`src/rtl/z80fi_retire_collector.sv`:
```
// rtl/z80fi_retire_collector.sv - assembles per-cycle core events into one retired-instruction record
//
// Optional feature macro: Z80FI_ORDER_EN (adds the 64-bit z80fi_order retirement index output).
//
// Ports:
//   clk, reset                      clock, synchronous active-high reset
//   cpu_insn_start, cpu_pc          new instruction begins; its PC
//   cpu_fetch_valid, cpu_fetch_data instruction byte fetched
//   cpu_reg{1,2}_rd/_rnum/_rdata    register read port events
//   cpu_mem_wr/_waddr/_wdata        memory write event
//   cpu_retire, cpu_pc_next         instruction completes; PC after it
//   z80fi_*                         retired-instruction record, qualified by one-cycle z80fi_valid
module z80fi_retire_collector #(
    parameter int MAX_INSN_LEN = 4
) (
    input  logic                      clk,
    input  logic                      reset,
    input  logic                      cpu_insn_start,
    input  logic [15:0]               cpu_pc,
    input  logic                      cpu_fetch_valid,
    input  logic [7:0]                cpu_fetch_data,
    input  logic                      cpu_reg1_rd,
    input  logic [3:0]                cpu_reg1_rnum,
    input  logic [15:0]               cpu_reg1_rdata,
    input  logic                      cpu_reg2_rd,
    input  logic [3:0]                cpu_reg2_rnum,
    input  logic [15:0]               cpu_reg2_rdata,
    input  logic                      cpu_mem_wr,
    input  logic [15:0]               cpu_mem_waddr,
    input  logic [7:0]                cpu_mem_wdata,
    input  logic                      cpu_retire,
    input  logic [15:0]               cpu_pc_next,
    output logic                      z80fi_valid,
    output logic [8*MAX_INSN_LEN-1:0] z80fi_insn,
    output logic [2:0]                z80fi_insn_len,
    output logic [15:0]               z80fi_pc_rdata,
    output logic [15:0]               z80fi_pc_wdata,
    output logic                      z80fi_reg1_rd,
    output logic [3:0]                z80fi_reg1_rnum,
    output logic [15:0]               z80fi_reg1_rdata,
    output logic                      z80fi_reg2_rd,
    output logic [3:0]                z80fi_reg2_rnum,
    output logic [15:0]               z80fi_reg2_rdata,
    output logic                      z80fi_mem_wr,
    output logic [15:0]               z80fi_mem_waddr,
    output logic [7:0]                z80fi_mem_wdata,
`ifdef Z80FI_ORDER_EN
    output logic [63:0]               z80fi_order,
`endif
    output logic                      z80fi_error
);

    localparam int IW = 8 * MAX_INSN_LEN;

    typedef enum logic {IDLE, COLLECT} state_t;

    typedef struct packed {
        logic [IW-1:0] insn;
        logic [2:0]    len;
        logic [15:0]   pc;
        logic          r1_rd;
        logic [3:0]    r1_num;
        logic [15:0]   r1_data;
        logic          r2_rd;
        logic [3:0]    r2_num;
        logic [15:0]   r2_data;
        logic          mw;
        logic [15:0]   waddr;
        logic [7:0]    wdata;
        logic          err;
    } rec_t;

    state_t state, state_next;
    rec_t   acc, nx;
    logic   retire_now, start_new, track;

    always_ff @(posedge clk) begin
        if (reset) state <= IDLE;
        else       state <= state_next;
    end

    // nx is the accumulator as it stands after this cycle's events, so a
    // retiring record already includes the retire-cycle events.
    always_comb begin
        state_next = state;
        nx         = acc;
        retire_now = (state == COLLECT) && cpu_retire;
        // Start alongside a retire opens a fresh record after the old one is
        // emitted; otherwise the start rebases the accumulator right here.
        start_new  = cpu_insn_start && !retire_now;
        track      = start_new || (state == COLLECT);

        if (start_new) begin
            nx     = '0;
            nx.pc  = cpu_pc;
            nx.err = (state == COLLECT);   // abandoned instruction
        end

        if (track) begin
            if (cpu_fetch_valid) begin
                if (nx.len < 3'(MAX_INSN_LEN)) begin
                    for (int k = 0; k < MAX_INSN_LEN; k++)
                        if (nx.len == 3'(k)) nx.insn[8*k +: 8] = cpu_fetch_data;
                    nx.len = nx.len + 3'd1;
                end else begin
                    nx.err = 1'b1;
                end
            end
            if (cpu_reg1_rd) begin
                if (nx.r1_rd) nx.err = 1'b1;
                nx.r1_rd   = 1'b1;
                nx.r1_num  = cpu_reg1_rnum;
                nx.r1_data = cpu_reg1_rdata;
            end
            if (cpu_reg2_rd) begin
                if (nx.r2_rd) nx.err = 1'b1;
                nx.r2_rd   = 1'b1;
                nx.r2_num  = cpu_reg2_rnum;
                nx.r2_data = cpu_reg2_rdata;
            end
            if (cpu_mem_wr) begin
                if (nx.mw) nx.err = 1'b1;
                nx.mw    = 1'b1;
                nx.waddr = cpu_mem_waddr;
                nx.wdata = cpu_mem_wdata;
            end
        end

        if (retire_now)     state_next = cpu_insn_start ? COLLECT : IDLE;
        else if (start_new) state_next = COLLECT;
    end

`ifdef Z80FI_ORDER_EN
    logic [63:0] order_cnt;
`endif

    always_ff @(posedge clk) begin
        if (reset) begin
            acc              <= '0;
            z80fi_valid      <= 1'b0;
            z80fi_insn       <= '0;
            z80fi_insn_len   <= '0;
            z80fi_pc_rdata   <= '0;
            z80fi_pc_wdata   <= '0;
            z80fi_reg1_rd    <= 1'b0;
            z80fi_reg1_rnum  <= '0;
            z80fi_reg1_rdata <= '0;
            z80fi_reg2_rd    <= 1'b0;
            z80fi_reg2_rnum  <= '0;
            z80fi_reg2_rdata <= '0;
            z80fi_mem_wr     <= 1'b0;
            z80fi_mem_waddr  <= '0;
            z80fi_mem_wdata  <= '0;
            z80fi_error      <= 1'b0;
`ifdef Z80FI_ORDER_EN
            z80fi_order      <= '0;
            order_cnt        <= '0;
`endif
        end else begin
            z80fi_valid <= retire_now;
            if (retire_now) begin
                z80fi_insn       <= nx.insn;
                z80fi_insn_len   <= nx.len;
                z80fi_pc_rdata   <= nx.pc;
                z80fi_pc_wdata   <= cpu_pc_next;
                z80fi_reg1_rd    <= nx.r1_rd;
                z80fi_reg1_rnum  <= nx.r1_num;
                z80fi_reg1_rdata <= nx.r1_data;
                z80fi_reg2_rd    <= nx.r2_rd;
                z80fi_reg2_rnum  <= nx.r2_num;
                z80fi_reg2_rdata <= nx.r2_data;
                z80fi_mem_wr     <= nx.mw;
                z80fi_mem_waddr  <= nx.waddr;
                z80fi_mem_wdata  <= nx.wdata;
                z80fi_error      <= nx.err | (nx.len == 3'd0);
`ifdef Z80FI_ORDER_EN
                z80fi_order      <= order_cnt;
                order_cnt        <= order_cnt + 64'd1;
`endif
            end
            if (retire_now && cpu_insn_start) begin
                acc    <= '0;
                acc.pc <= cpu_pc;
            end else if (track) begin
                acc <= nx;
            end
        end
    end

endmodule

```
`config.mk`:
```
export PLATFORM = asap7
export DESIGN_NAME = z80fi_retire_collector
export DESIGN_NICKNAME = d
export VERILOG_FILES = /design/src/rtl/z80fi_retire_collector.sv
export SDC_FILE = /design/constraint.sdc
export NUM_CORES = 1
export LEC_CHECK = 0
export BUFFER_PORTS_ARGS = -buffer_cell BUFx4_ASAP7_75t_R
export CORE_ASPECT_RATIO = 1.4
export CORE_MARGIN = 1
export CORE_UTILIZATION = 56
export CORNER = BC
export DETAILED_ROUTE_END_ITERATION = 6
export PLACE_DENSITY = 0.86
export SYNTH_ARGS = -nofsm -noshare
export SYNTH_HDL_FRONTEND = slang
export SYNTH_SLANG_ARGS = --single-unit
```
`constraint.sdc`:
```
# times in ps, capacitances in fF
create_clock -name clk -period 220 [get_ports clk]
set_input_delay 33 -clock clk [delete_from_list [all_inputs] [get_ports clk]]
set_output_delay 33 -clock clk [all_outputs]
set_load 1 [all_outputs]
```
==> impl_results.md, run 1 <==
* Status: finished, final reports clean
* Site row count at 74
* CP Class: flip-flop to flip-flop
* Deepest clock path buffer count at 3
* Core region area at 287 sq um
* Chip Width at 16.4 um
* Final period util at 0.987
* Max-cap check violation count at 0
* First-pass detailed-route iteration total at 4
* Largest net degree at the start of global routing at 81
* Final routed wirelength across all metal layers at 3690 um
* Fraction of registers with async set or reset after synthesis at 0
* Number of global-route vias before repair at 11700
* Post-Syn Nets at 1299
* Post-synthesis sequential area ratio at 0.458
* Areal power density over the cells at 20800 mW/mm^2
* Via-per-instance ratio at 7.23
* Worst Max-Slew Pin Slew at 132 ps
* Antenna violation net count after detailed routing at 0
* Setup crit end kind: flip-flop
* Final Instance Count excl. Fillers at 1698
* Clock slew seen by the registers of the worst setup and hold paths at 14 ps
* Total count of hold-check failures in the final report at 0
* Kind of start point of the critical path: flip-flop
* R2r endpoint: z80fi_mem_waddr[11]$_SDFFE_PP0P_
* HP Start: cpu_reg1_rdata[1]
* Worst hold-check path type: primary input to flip-flop
* RSZ-0062 raised after global routing: no
* Cells on Worst Hold Path at 5
* Reg2reg setup slack at 3 ps
* Slowest library cell on the worst path: DFFHQNx1_ASAP7_75t_R
* Post-route minimum period at 217 ps
* Largest area contributor in the netlist: DFFHQNx1_ASAP7_75t_R
* I/O pin count at 248
* Share of final-layout standard cells stronger than drive strength 1 at 0.481
* Number of synthesized register bits at 256
* Final setup vio count at 0
* M3 Wirelength at 1830 um
* Filler instances at 1228
* Logic depth of the worst register-to-register path at 6
* HPWL reported at the end of detailed placement at 2380 um
* Number of nets in the finished design at 1640
* Number of CTS-inserted buffers at 28
* Max VDD drop at 8.12 mV
* Height of the die at 22.2 um
* Port-buffer cells at 247
* Initial cell density of the core at 0.568
* Via count at 12300
* Wire length on M2 at 1240 um
* Routed wire per std cell at 2.17 um
* Data required time at the worst endpoint at 279 ps
* Detailed Route Iter0 Violations at 283
* Clock Sinks at 256
* Leakage power total at 128 nW
* List of cells traversed by the critical path: INVx3, OA21x2, BUFx6f, NAND2x1, OA211x2, AOI211x1
* Overflow after GRT at 0
* Residual DRC count at 0
* First-pass GRT wire length at 5780 um
* Number of diodes added for antenna fixing at 0
* Placed instance count at 1516
* Cell types with the highest counts after synthesis: DFFHQNx1_ASAP7_75t_R, INVx1_ASAP7_75t_R, OA211x2_ASAP7_75t_R, NAND2x1_ASAP7_75t_R, OA21x2_ASAP7_75t_R
* H-Tree Level Count at 1
* Cell area after technology mapping at 163 sq um
* Cell with the most instances after synthesis: DFFHQNx1_ASAP7_75t_R
* Highest achievable clock rate at 4.61 GHz
* Aggregate global-route resource usage at 0.119
* Number of unique standard cell types used by synthesis at 34
* TritonCTS clock tree: done
* M4 routed wirelength at 476 um
* Clock Latency Late Sink at 73 ps
* Number of warnings issued by yosys at 1
* Hold Crit Endpoint: acc[48]$_SDFFE_PP0P_
* Multi-input combinational cell area at 72.6 sq um
* Highest cell delay on the worst timing path at 45 ps
* Synthesized area divided by synthesized cell count at 0.137 sq um
* Reg area at 74.6 sq um
* Total Neg Setup Slack at 0 ps
* Worst slew margin relative to its limit at 0.587
* Final clock skew at 5.51 ps
* Critical Path AT at 276 ps
* Most instantiated flip-flop cell in the synthesis netlist: DFFHQNx1_ASAP7_75t_R
* Area growth from synthesis to layout at 26.6%
* Worst r2r src: state$_SDFFE_PP0P_
* Die ar. at 364 sq um
* Critical Path Fanout Max at 48
* Root Buffer: BUFx4_ASAP7_75t_R
* Fin. max-slew vios at 0
* Gate count of the mapped netlist at 1187
* Yosys top cell area share at 0.458
* Final estimated routing congestion in global placement at 0.559
* Most area-consuming cells after synthesis: DFFHQNx1_ASAP7_75t_R, OA211x2_ASAP7_75t_R, AOI211x1_ASAP7_75t_R
-- layout make-up --
type	instances	share of cell area
repair buffers	411	0.186
clock buffers	47	0.0414
inverters	170	0.0367
multi-input cells	661	0.352
clock inverters	5	0.00177
flip-flops and latches	256	0.362
well taps	148	0.0209
-- state kept, by name, summed over array words and instances, names as in the netlist --
name / cells
z80fi_insn_len: 3
z80fi_pc_rdata: 16
z80fi_reg1_rdata: 16
z80fi_error: 1
z80fi_reg2_rnum: 4
z80fi_mem_wdata: 8
z80fi_reg2_rdata: 16
acc: 119
z80fi_valid: 1
z80fi_reg1_rd: 1
z80fi_insn: 32
z80fi_mem_waddr: 16
z80fi_pc_wdata: 16
state: 1
z80fi_reg2_rd: 1
z80fi_mem_wr: 1
z80fi_reg1_rnum: 4
-- placed cells by master, fill, tap and decap left out, drive strengths merged --
cell,instances
AND5,2
AO32,15
AOI211,80
OAI21,11
AO21,22
OR3,32
OR5,1
DFFHQN,256
OR2,3
AOI21,2
INV,175
AND3,5
NAND2,108
NOR2,82
AND2,24
XNOR2,1
OA31,1
OA21,98
OR4,19
NOR3,1
AO211,1
BUF,458
AO22,2
OA211,142
AND4,9
-- power by group --
| part | switching, mW | internal (mW) | leakage [nW] |
|---|---|---|---|
| logic | 0.311 | 0.366 | 78.4 |
| clock network | 0.655 | 1.04 | 7.93 |
| registers | 0.0515 | 1.87 | 41.8 |
-- worst max path at each step --
stage / startpoint / to / slack, ps / cells after the start
after floorplan: state$_SDFFE_PP0P_ / acc[93]$_SDFFE_PP0P_ / 26 / 7
after global placement: state$_SDFFE_PP0P_ / z80fi_insn[23]$_SDFFE_PP0P_ / 18 / 6
after detailed placement: state$_SDFFE_PP0P_ / z80fi_insn[23]$_SDFFE_PP0P_ / 15 / 6
after CTS: state$_SDFFE_PP0P_ / z80fi_insn[23]$_SDFFE_PP0P_ / 7 / 6
after global routing: state$_SDFFE_PP0P_ / z80fi_mem_waddr[11]$_SDFFE_PP0P_ / 3 / 6
final: state$_SDFFE_PP0P_ / z80fi_mem_waddr[11]$_SDFFE_PP0P_ / 3 / 6
-- layer usage --
layer	GRT usage	up-vias	part of all wire
M5	0.0280	0	0.039
M2	0.259	6532	0.34
M4	0.0415	154	0.13
M6	0	0	0
M7	0	-	0
M1	-	4725	-
M3	0.251	860	0.50
-- cells by family after synthesis --
logic type | count (synthesis) | share of synthesized area
DFF | 256 | 0.458
xor gates and xnor gates | 1 | 0.000984
and+or+nand+nor | 286 | 0.159
buffers and inverters | 270 | 0.0967
AOI/OAI and AO/OA | 374 | 0.285
-- worst max-delay path, delay by kind of cell (launching register included) --
| family | cells | cell delay, ps |
|---|---|---|
| AND/OR/NAND/NOR | 1 | 16 |
| buffers and inverters | 2 | 44 |
| AO/OA/AOI/OAI | 3 | 70 |
| flip-flops | 1 | 45 |
-- repair_timing --
action	in CTS	in global routing
hold buffers	126	1
resized for setup	0	2
setup buffers	0	3
setup endpoints to repair	0	15
endpoints found under the hold margin	193	1
-- stage by stage --
| stage | utilization | cell area [sq um] | power, mW | setup slack [ps] | hold slack (ps) |
|---|---|---|---|---|---|
| floorplan | - | 163 | 2.39 | 25.7 | 39.0 |
| global placement | 0.655 | 188 | 2.59 | 17.7 | 40.2 |
| detailed placement | 0.655 | 188 | 2.59 | 15.2 | 40.0 |
| CTS | 0.718 | 206 | 4.29 | 6.91 | 0.281 |
| global route | 0.719 | 206 | 4.38 | 2.71 | 0.222 |
| finish | 0.719 | 206 | 4.30 | 2.86 | 2.84 |
Note: power is estimated with default switching activity, not from simulation.
==> run 2: changes to the inputs <==
--- a/config.mk
+++ b/config.mk
@@ -6,11 +6,14 @@
 export NUM_CORES = 1
 export LEC_CHECK = 0
 export BUFFER_PORTS_ARGS = -buffer_cell BUFx4_ASAP7_75t_R
+export CELL_PAD_IN_SITES_DETAIL_PLACEMENT = 1
+export CELL_PAD_IN_SITES_GLOBAL_PLACEMENT = 2
 export CORE_ASPECT_RATIO = 1.4
 export CORE_MARGIN = 1
-export CORE_UTILIZATION = 56
+export CORE_UTILIZATION = 37
 export CORNER = BC
 export DETAILED_ROUTE_END_ITERATION = 6
+export HOLD_SLACK_MARGIN = 3.0
 export PLACE_DENSITY = 0.86
 export SYNTH_ARGS = -nofsm -noshare
 export SYNTH_HDL_FRONTEND = slang
==> run 2 against run 1 <==
- die area increased by 45%
- first-iteration DRC count down 18%
- cell count shrank 1.5%
- hold slack better by 4.5 ps
- clock skew fell by 0.23 ps
- combinational power decreased by 1%
- sequential cell count unchanged
- fmax is 1.2% higher
- critical path type unchanged
- largest cell class unchanged
==> impl_results.md, run 2 (synthesis gave the netlist of run 1 again) <==
* Deepest clock path buffer count at 3 (unchanged)
* Post-route minimum period at 215 ps (-2.62 ps)
* Setup crit end kind: flip-flop
* Number of flip-flops in the largest register at 119 (unchanged)
* Setup slack of the critical path after layout at 5.48 ps (+2.62 ps)
* Leakage power total at 126 nW (-1.9%)
* Data required time at the worst endpoint at 266 ps (-13 ps)
* Most common library cell in the layout ignoring fill and taps: DFFHQNx1_ASAP7_75t_R
* Worst slew margin relative to its limit at 0.445 (-0.142)
* M3 Wirelength at 1870 um (+1.7%)
* Critical Path Fanout Max at 40 (-17%)
* Core region area at 434 sq um (+51%)
* Worst hold-check path type: primary input to flip-flop
* Root Buffer: BUFx8_ASAP7_75t_R
* Aggregate global-route resource usage at 0.0875 (-0.0317)
* Routed wire per std cell at 2.33 um (+7.2%)
* First-pass detailed-route iteration total at 4 (unchanged)
* Placed instance count at 1550 (+2.2%)
* Clock Sinks at 256 (unchanged)
* Chip Width at 19.7 um (+20%)
* Slowest library cell on the worst path: DFFHQNx1_ASAP7_75t_R
* Status: finished, final reports clean
* Number of nets in the finished design at 1595 (-2.7%)
* Final setup vio count at 0 (unchanged)
* Number of global-route vias before repair at 11500 (-2.0%)
* Areal power density over the cells at 19700 mW/mm^2 (-5.2%)
* Max-cap check violation count at 0 (unchanged)
* Total count of hold-check failures in the final report at 0 (unchanged)
* Top reg by flops: acc
* Antenna violation net count after detailed routing at 0 (unchanged)
* Height of the die at 26.8 um (+21%)
* RSZ-0062 raised after global routing: no
* Highest cell delay on the worst timing path at 45 ps (about the same)
* Overflow after GRT at 0 (unchanged)
* TritonCTS clock tree: done
* Die ar. at 530 sq um (+45%)
* Post-route total power at 4.01 mW (-6.7%)
* Via count at 11600 (-5.2%)
* Highest metal layer used by the detailed router: M5
* Number of gates given a new drive strength after cts at 0 (unchanged)
* Final estimated routing congestion in global placement at 0.547 (-2.0%)
* Residual DRC count at 0 (unchanged)
* List of cells traversed by the critical path: INVx2, OA21x2, BUFx6f, NAND2x1, OA211x2, AOI211x1
* Clock slew seen by the registers of the worst setup and hold paths at 16 ps (about the same)
* Final-layout worst hold slack at 7.33 ps (+4.48 ps)
* Number of CTS-inserted buffers at 15 (-46%)
* Port-buffer cells at 247 (unchanged)
* Commonest cells after routing, fill and taps aside: DFFHQNx1_ASAP7_75t_R, BUFx4_ASAP7_75t_R, INVx1_ASAP7_75t_R, OA211x2_ASAP7_75t_R, NAND2x1_ASAP7_75t_R
* Total Neg Setup Slack at 0 ps (unchanged)
* Max VDD drop at 7.08 mV (-13%)
* Worst slack after detailed placement at 11.4 ps (-3.81 ps)
* HPWL reported at the end of detailed placement at 2660 um (+12%)
* Number of buffer and inverter instances along the worst setup path at 2 (unchanged)
* Design Area, Final at 203 sq um (-1.5%)
* M4 routed wirelength at 349 um (-27%)
* Wire length on M2 at 1570 um (+27%)
* Largest net degree at the start of global routing at 105 (+30%)
* Initial cell density of the core at 0.376 (-0.192)
* Via-per-instance ratio at 6.96 (-3.7%)
* Final standard cell utilization of the core at 0.468 (-0.251)
* Biggest regs: acc (119), z80fi_insn (32)
* Post-place instance area at 189 sq um (+0.78%)
* Area growth from synthesis to layout at 24.7%
* Final clock skew at 5.27 ps (-0.233 ps)
* Final routed wirelength across all metal layers at 3900 um (+5.6%)
* Worst Max-Slew Pin Slew at 178 ps (+45.5 ps)
* First-pass GRT wire length at 6070 um (+5.1%)
* Kind of cell adding the most delay to the critical path: compound AO/OA/AOI/OAI gates
* I/O pin count at 248 (unchanged)
* Fin. max-slew vios at 0 (unchanged)
* Kind of start point of the critical path: flip-flop
* Post-CTS Setup Bufs at 0 (unchanged)
* Highest achievable clock rate at 4.66 GHz (+1.2%)
* Share of final-layout standard cells stronger than drive strength 1 at 0.460 (-0.0209)
* Detailed Route Iter0 Violations at 232 (-18%)
* Site row count at 91 (+23%)
* H-Tree Level Count at 1 (unchanged)
* CP Class: flip-flop to flip-flop
* Reg2reg setup slack at 5 ps (+3 ps)
* Number of diodes added for antenna fixing at 0 (unchanged)
* Final Instance Count excl. Fillers at 1672 (-1.5%)
* Critical Path AT at 261 ps (-15 ps)
* Filler instances at 2679 (+120%)
* Final period util at 0.975 (-0.0119)
* Clock Latency Late Sink at 63 ps (-11 ps)
==> run 2: changes by cell type in the layout (fill, tap and decap cells not counted) <==
cell / previous run / this run
CKINVDCx5p33_ASAP7_75t_R: 0 / 1
BUFx4_ASAP7_75t_R: 250 / 247
BUFx2_ASAP7_75t_R: 128 / 99
BUFx4f_ASAP7_75t_R: 4 / 1
INVx3_ASAP7_75t_R: 9 / 4
INVx2_ASAP7_75t_R: 1 / 2
BUFx12_ASAP7_75t_R: 14 / 2
BUFx24_ASAP7_75t_R: 0 / 3
BUFx3_ASAP7_75t_R: 26 / 21
BUFx6f_ASAP7_75t_R: 10 / 12
BUFx8_ASAP7_75t_R: 26 / 3
BUFx16f_ASAP7_75t_R: 0 / 12
CKINVDCx14_ASAP7_75t_R: 0 / 1
==> run 2: metal layers <==
layer,track usage,vias up
M7,0,-
M6,0,0
M5,0.0201,0
M4,0.0295,114
M2,0.199,6388
M3,0.178,509
M1,-,4620
==> run 2: repair_timing <==
item / in CTS / in global routing
setup endpoints to repair: 0 / 0
endpoints found under the hold margin: 82 / 11
hold buffers: 87 / 11
==> run 2: worst paths after layout <==
check | from | endpoint | cells past startpoint
setup / recovery | state$_SDFFE_PP0P_ | z80fi_reg2_rdata[9]$_SDFFE_PP0P_ | 6
hold / removal | cpu_fetch_data[3] | acc[106]$_SDFFE_PP0P_ | 3
setup reg to reg | state$_SDFFE_PP0P_ | z80fi_reg2_rdata[9]$_SDFFE_PP0P_ | 6
hold reg to reg | z80fi_reg2_rdata[13]$_SDFFE_PP0P_ | z80fi_reg2_rdata[13]$_SDFFE_PP0P_ | 1
==> run 2: layout make-up <==
type / instances / area, sq um / share of cell area
multi-input combinational: 661 / 72.6 / 0.357
clock buffer: 21 / 5.90 / 0.0291
inverter: 170 / 7.55 / 0.0372
clock inverter: 3 / 0.802 / 0.00395
tap: 182 / 5.31 / 0.0261
timing repair buffer: 379 / 36.4 / 0.179
sequential: 256 / 74.6 / 0.367
==> run 2: power by group <==
group          internal (mW)  switching, mW  leakage [nW]
clock                  0.774          0.648          6.25
combinational          0.361          0.307          77.7
sequential              1.87         0.0506          41.8
total                   3.00           1.01           126
==> run 2: tightest hold or removal path, delay by kind of cell <==
kind | cells | cell delay [ps]
buffers and inverters | 1 | 18
AND/OR/NAND/NOR | 1 | 16
AO/OA/AOI/OAI | 1 | 13
==> run 3: changes to the inputs <==
--- a/config.mk
+++ b/config.mk
@@ -14,6 +14,7 @@
 export CORNER = BC
 export DETAILED_ROUTE_END_ITERATION = 6
 export HOLD_SLACK_MARGIN = 3.0
+export MAX_ROUTING_LAYER = M5
 export PLACE_DENSITY = 0.86
 export SYNTH_ARGS = -nofsm -noshare
 export SYNTH_HDL_FRONTEND = slang
==> run 3 against run 2 <==
- wire length grew 0.33%
- setup slack gained 1.6 ps
- design area shrank 0.45%
- critical path depth is the same
==> impl_results.md, run 3 (synthesis gave the netlist of run 1 again) <==
* Status: finished, final reports clean
* Areal power density over the cells at 19300 mW/mm^2 (-2.0%)
* Final setup vio count at 0 (unchanged)
* Clock Latency Late Sink at 62 ps (about the same)
* Worst r2r src: state$_SDFFE_PP0P_
* Chip Width at 19.7 um (unchanged)
* Worst slew margin relative to its limit at 0.279 (-0.165)
* Worst Max-Slew Pin Slew at 231 ps (+52.9 ps)
* Proportion of power drawn by combinational gates at 0.171 (+0.004)
* Final routed wirelength across all metal layers at 3910 um (+0.33%)
* Largest net degree at the start of global routing at 105 (unchanged)
* Critical Path Fanout Max at 24 (-40%)
* Critical Path AT at 265 ps (+4 ps)
* First-pass GRT wire length at 6030 um (-0.77%)
* Post-place instance area at 189 sq um (unchanged)
* Commonest cells after routing, fill and taps aside: DFFHQNx1_ASAP7_75t_R, BUFx4_ASAP7_75t_R, INVx1_ASAP7_75t_R, OA211x2_ASAP7_75t_R, NAND2x1_ASAP7_75t_R
* R2r endpoint: acc[9]$_SDFFE_PP0P_
* Data required time at the worst endpoint at 272 ps (+6 ps)
* Setup crit end kind: flip-flop
* Aggregate global-route resource usage at 0.113 (+0.0258)
* Total Neg Setup Slack at 0 ps (unchanged)
* Max-cap check violation count at 0 (unchanged)
* Routed wire per std cell at 2.34 um (+0.33%)
* Core region area at 434 sq um (unchanged)
* Post-CTS Setup Bufs at 0 (unchanged)
* Most common library cell in the layout ignoring fill and taps: DFFHQNx1_ASAP7_75t_R
* Via count at 11500 (-1.0%)
* Kind of start point of the critical path: flip-flop
* CP Class: flip-flop to flip-flop
* Clock slew seen by the registers of the worst setup and hold paths at 15 ps (about the same)
* Highest achievable clock rate at 4.70 GHz (+0.74%)
* I/O pin count at 248 (unchanged)
* Reg2reg setup slack at 7 ps (+2 ps)
* Worst hold-check path type: primary input to flip-flop
* Height of the die at 26.8 um (unchanged)
* TritonCTS clock tree: done
* Number of global-route vias before repair at 11300 (-1.5%)
* Share of final-layout standard cells stronger than drive strength 1 at 0.460 (unchanged)
* Logic depth of the worst register-to-register path at 6 (unchanged)
* Antenna violation net count after detailed routing at 0 (unchanged)
* RSZ-0062 raised after global routing: no
* Filler instances at 2697 (+0.67%)
* Overflow after GRT at 0 (unchanged)
* Final standard cell utilization of the core at 0.466 (-0.00212)
* Crit path to: acc[9]$_SDFFE_PP0P_
* Area growth from synthesis to layout at 24.1%
* Pint at 2.93 mW (-2.4%)
* Sequential share of power at 0.491 (+0.012)
* Placed instance count at 1550 (unchanged)
* Number of flip-flops in the largest register at 119 (unchanged)
* Post-route minimum period at 213 ps (-1.58 ps)
* Initial cell density of the core at 0.376 (unchanged)
* First-pass detailed-route iteration total at 4 (unchanged)
* Biggest regs: acc (119), z80fi_insn (32)
* Fin. max-slew vios at 0 (unchanged)
* Final clock skew at 4.55 ps (-0.724 ps)
* Clock Sinks at 256 (unchanged)
* Final-layout worst hold slack at 6.08 ps (-1.25 ps)
* Site row count at 91 (unchanged)
* Residual DRC count at 0 (unchanged)
* Detailed Route Iter0 Violations at 256 (+10%)
* Die ar. at 530 sq um (unchanged)
* Number of nets in the finished design at 1595 (unchanged)
* Root Buffer: BUFx8_ASAP7_75t_R
* Beginning of the critical path: state$_SDFFE_PP0P_
* H-Tree Level Count at 1 (unchanged)
* Port-buffer cells at 247 (unchanged)
* Design Area, Final at 202 sq um (-0.45%)
* Max VDD drop at 7.00 mV (-1.1%)
* Number of CTS-inserted buffers at 14 (-1)
* Leakage power total at 125 nW (-0.48%)
* Total count of hold-check failures in the final report at 0 (unchanged)
* Deepest clock path buffer count at 3 (unchanged)
* Final period util at 0.968 (-0.00716)
* Top reg by flops: acc
* Final Instance Count excl. Fillers at 1672 (unchanged)
* Final estimated routing congestion in global placement at 0.603 (+10%)
* Via-per-instance ratio at 6.89 (-1.0%)
* Switching power as a share of total power at 0.251 (about the same)
* Part of the power in the clock network at 0.338 (-0.017)
* Switching pwr at 980 uW (-2.5%)
* HPWL reported at the end of detailed placement at 2680 um (+0.79%)
* Number of diodes added for antenna fixing at 0 (unchanged)
[run 3: worst min-delay path by stage]
| stage | from | to | slack, ps | cells after the start |
|---|---|---|---|---|
| finish | cpu_fetch_data[3] | acc[98]$_SDFFE_PP0P_ | 6 | 3 |
| global route | cpu_reg1_rdata[3] | acc[50]$_SDFFE_PP0P_ | 3 | 4 |
| CTS | cpu_reg1_rdata[4] | acc[51]$_SDFFE_PP0P_ | 3 | 4 |
| detailed placement | z80fi_reg2_rdata[8]$_SDFFE_PP0P_ | z80fi_reg2_rdata[8]$_SDFFE_PP0P_ | 40 | 1 |
| global placement | z80fi_reg2_rdata[8]$_SDFFE_PP0P_ | z80fi_reg2_rdata[8]$_SDFFE_PP0P_ | 40 | 1 |
| floorplan | z80fi_insn[23]$_SDFFE_PP0P_ | z80fi_insn[23]$_SDFFE_PP0P_ | 39 | 1 |
[run 3: critical path: stages, from the launching register on]
cell	delay [ps]
DFFHQNx1_ASAP7_75t_R	44
BUFx3_ASAP7_75t_R	22
OA21x2_ASAP7_75t_R	22
BUFx6f_ASAP7_75t_R	20
OR2x2_ASAP7_75t_R	42
OA21x2_ASAP7_75t_R	31
NOR2x1_ASAP7_75t_R	8
[run 3: per-layer routing]
metal  vias to the layer above  track usage  wire length, um  part of all wire
M7                           -            -                0                 0
M2                        6306        0.196             1600              0.41
M5                           0       0.0206              114             0.029
M6                           0            -                0                 0
M4                         102       0.0284              324             0.083
M1                        4620            -                -                 -
M3                         484        0.178             1870              0.48
[run 3: through the flow]
stage	setup slack, ps	power, mW
after floorplan	25.7	2.39
after global placement	14.5	2.60
after detailed placement	10.1	2.61
after CTS	9.33	3.93
after global routing	1.19	4.01
final	7.05	3.91
[run 3: what timing repair did]
| item | CTS | global route |
|---|---|---|
| endpoints found under the hold margin | 82 | 16 |
| gates resized for setup | 0 | 0 |
| hold buffers | 85 | 14 |
[run 3: layout make-up]
| class | count | area [sq um] | share of cell area |
|---|---|---|---|
| Tap cell | 182 | 5.31 | 0.0262 |
| Inverter | 170 | 7.55 | 0.0373 |
| Clock inverter | 4 | 0.321 | 0.00159 |
| Sequential cell | 256 | 74.6 | 0.369 |
| Timing Repair Buffer | 380 | 36.5 | 0.180 |
| Multi-Input combinational cell | 661 | 72.6 | 0.359 |
| Clock buffer | 19 | 5.39 | 0.0267 |
[run 3: power by group through the flow]
stage	logic, mW	clock network [mW]	registers [mW]
after global placement	0.628	0	1.98
final	0.669	1.32	1.92
after detailed placement	0.631	0	1.98
after CTS	0.668	1.34	1.92
after floorplan	0.417	0	1.97
after global routing	0.701	1.39	1.92
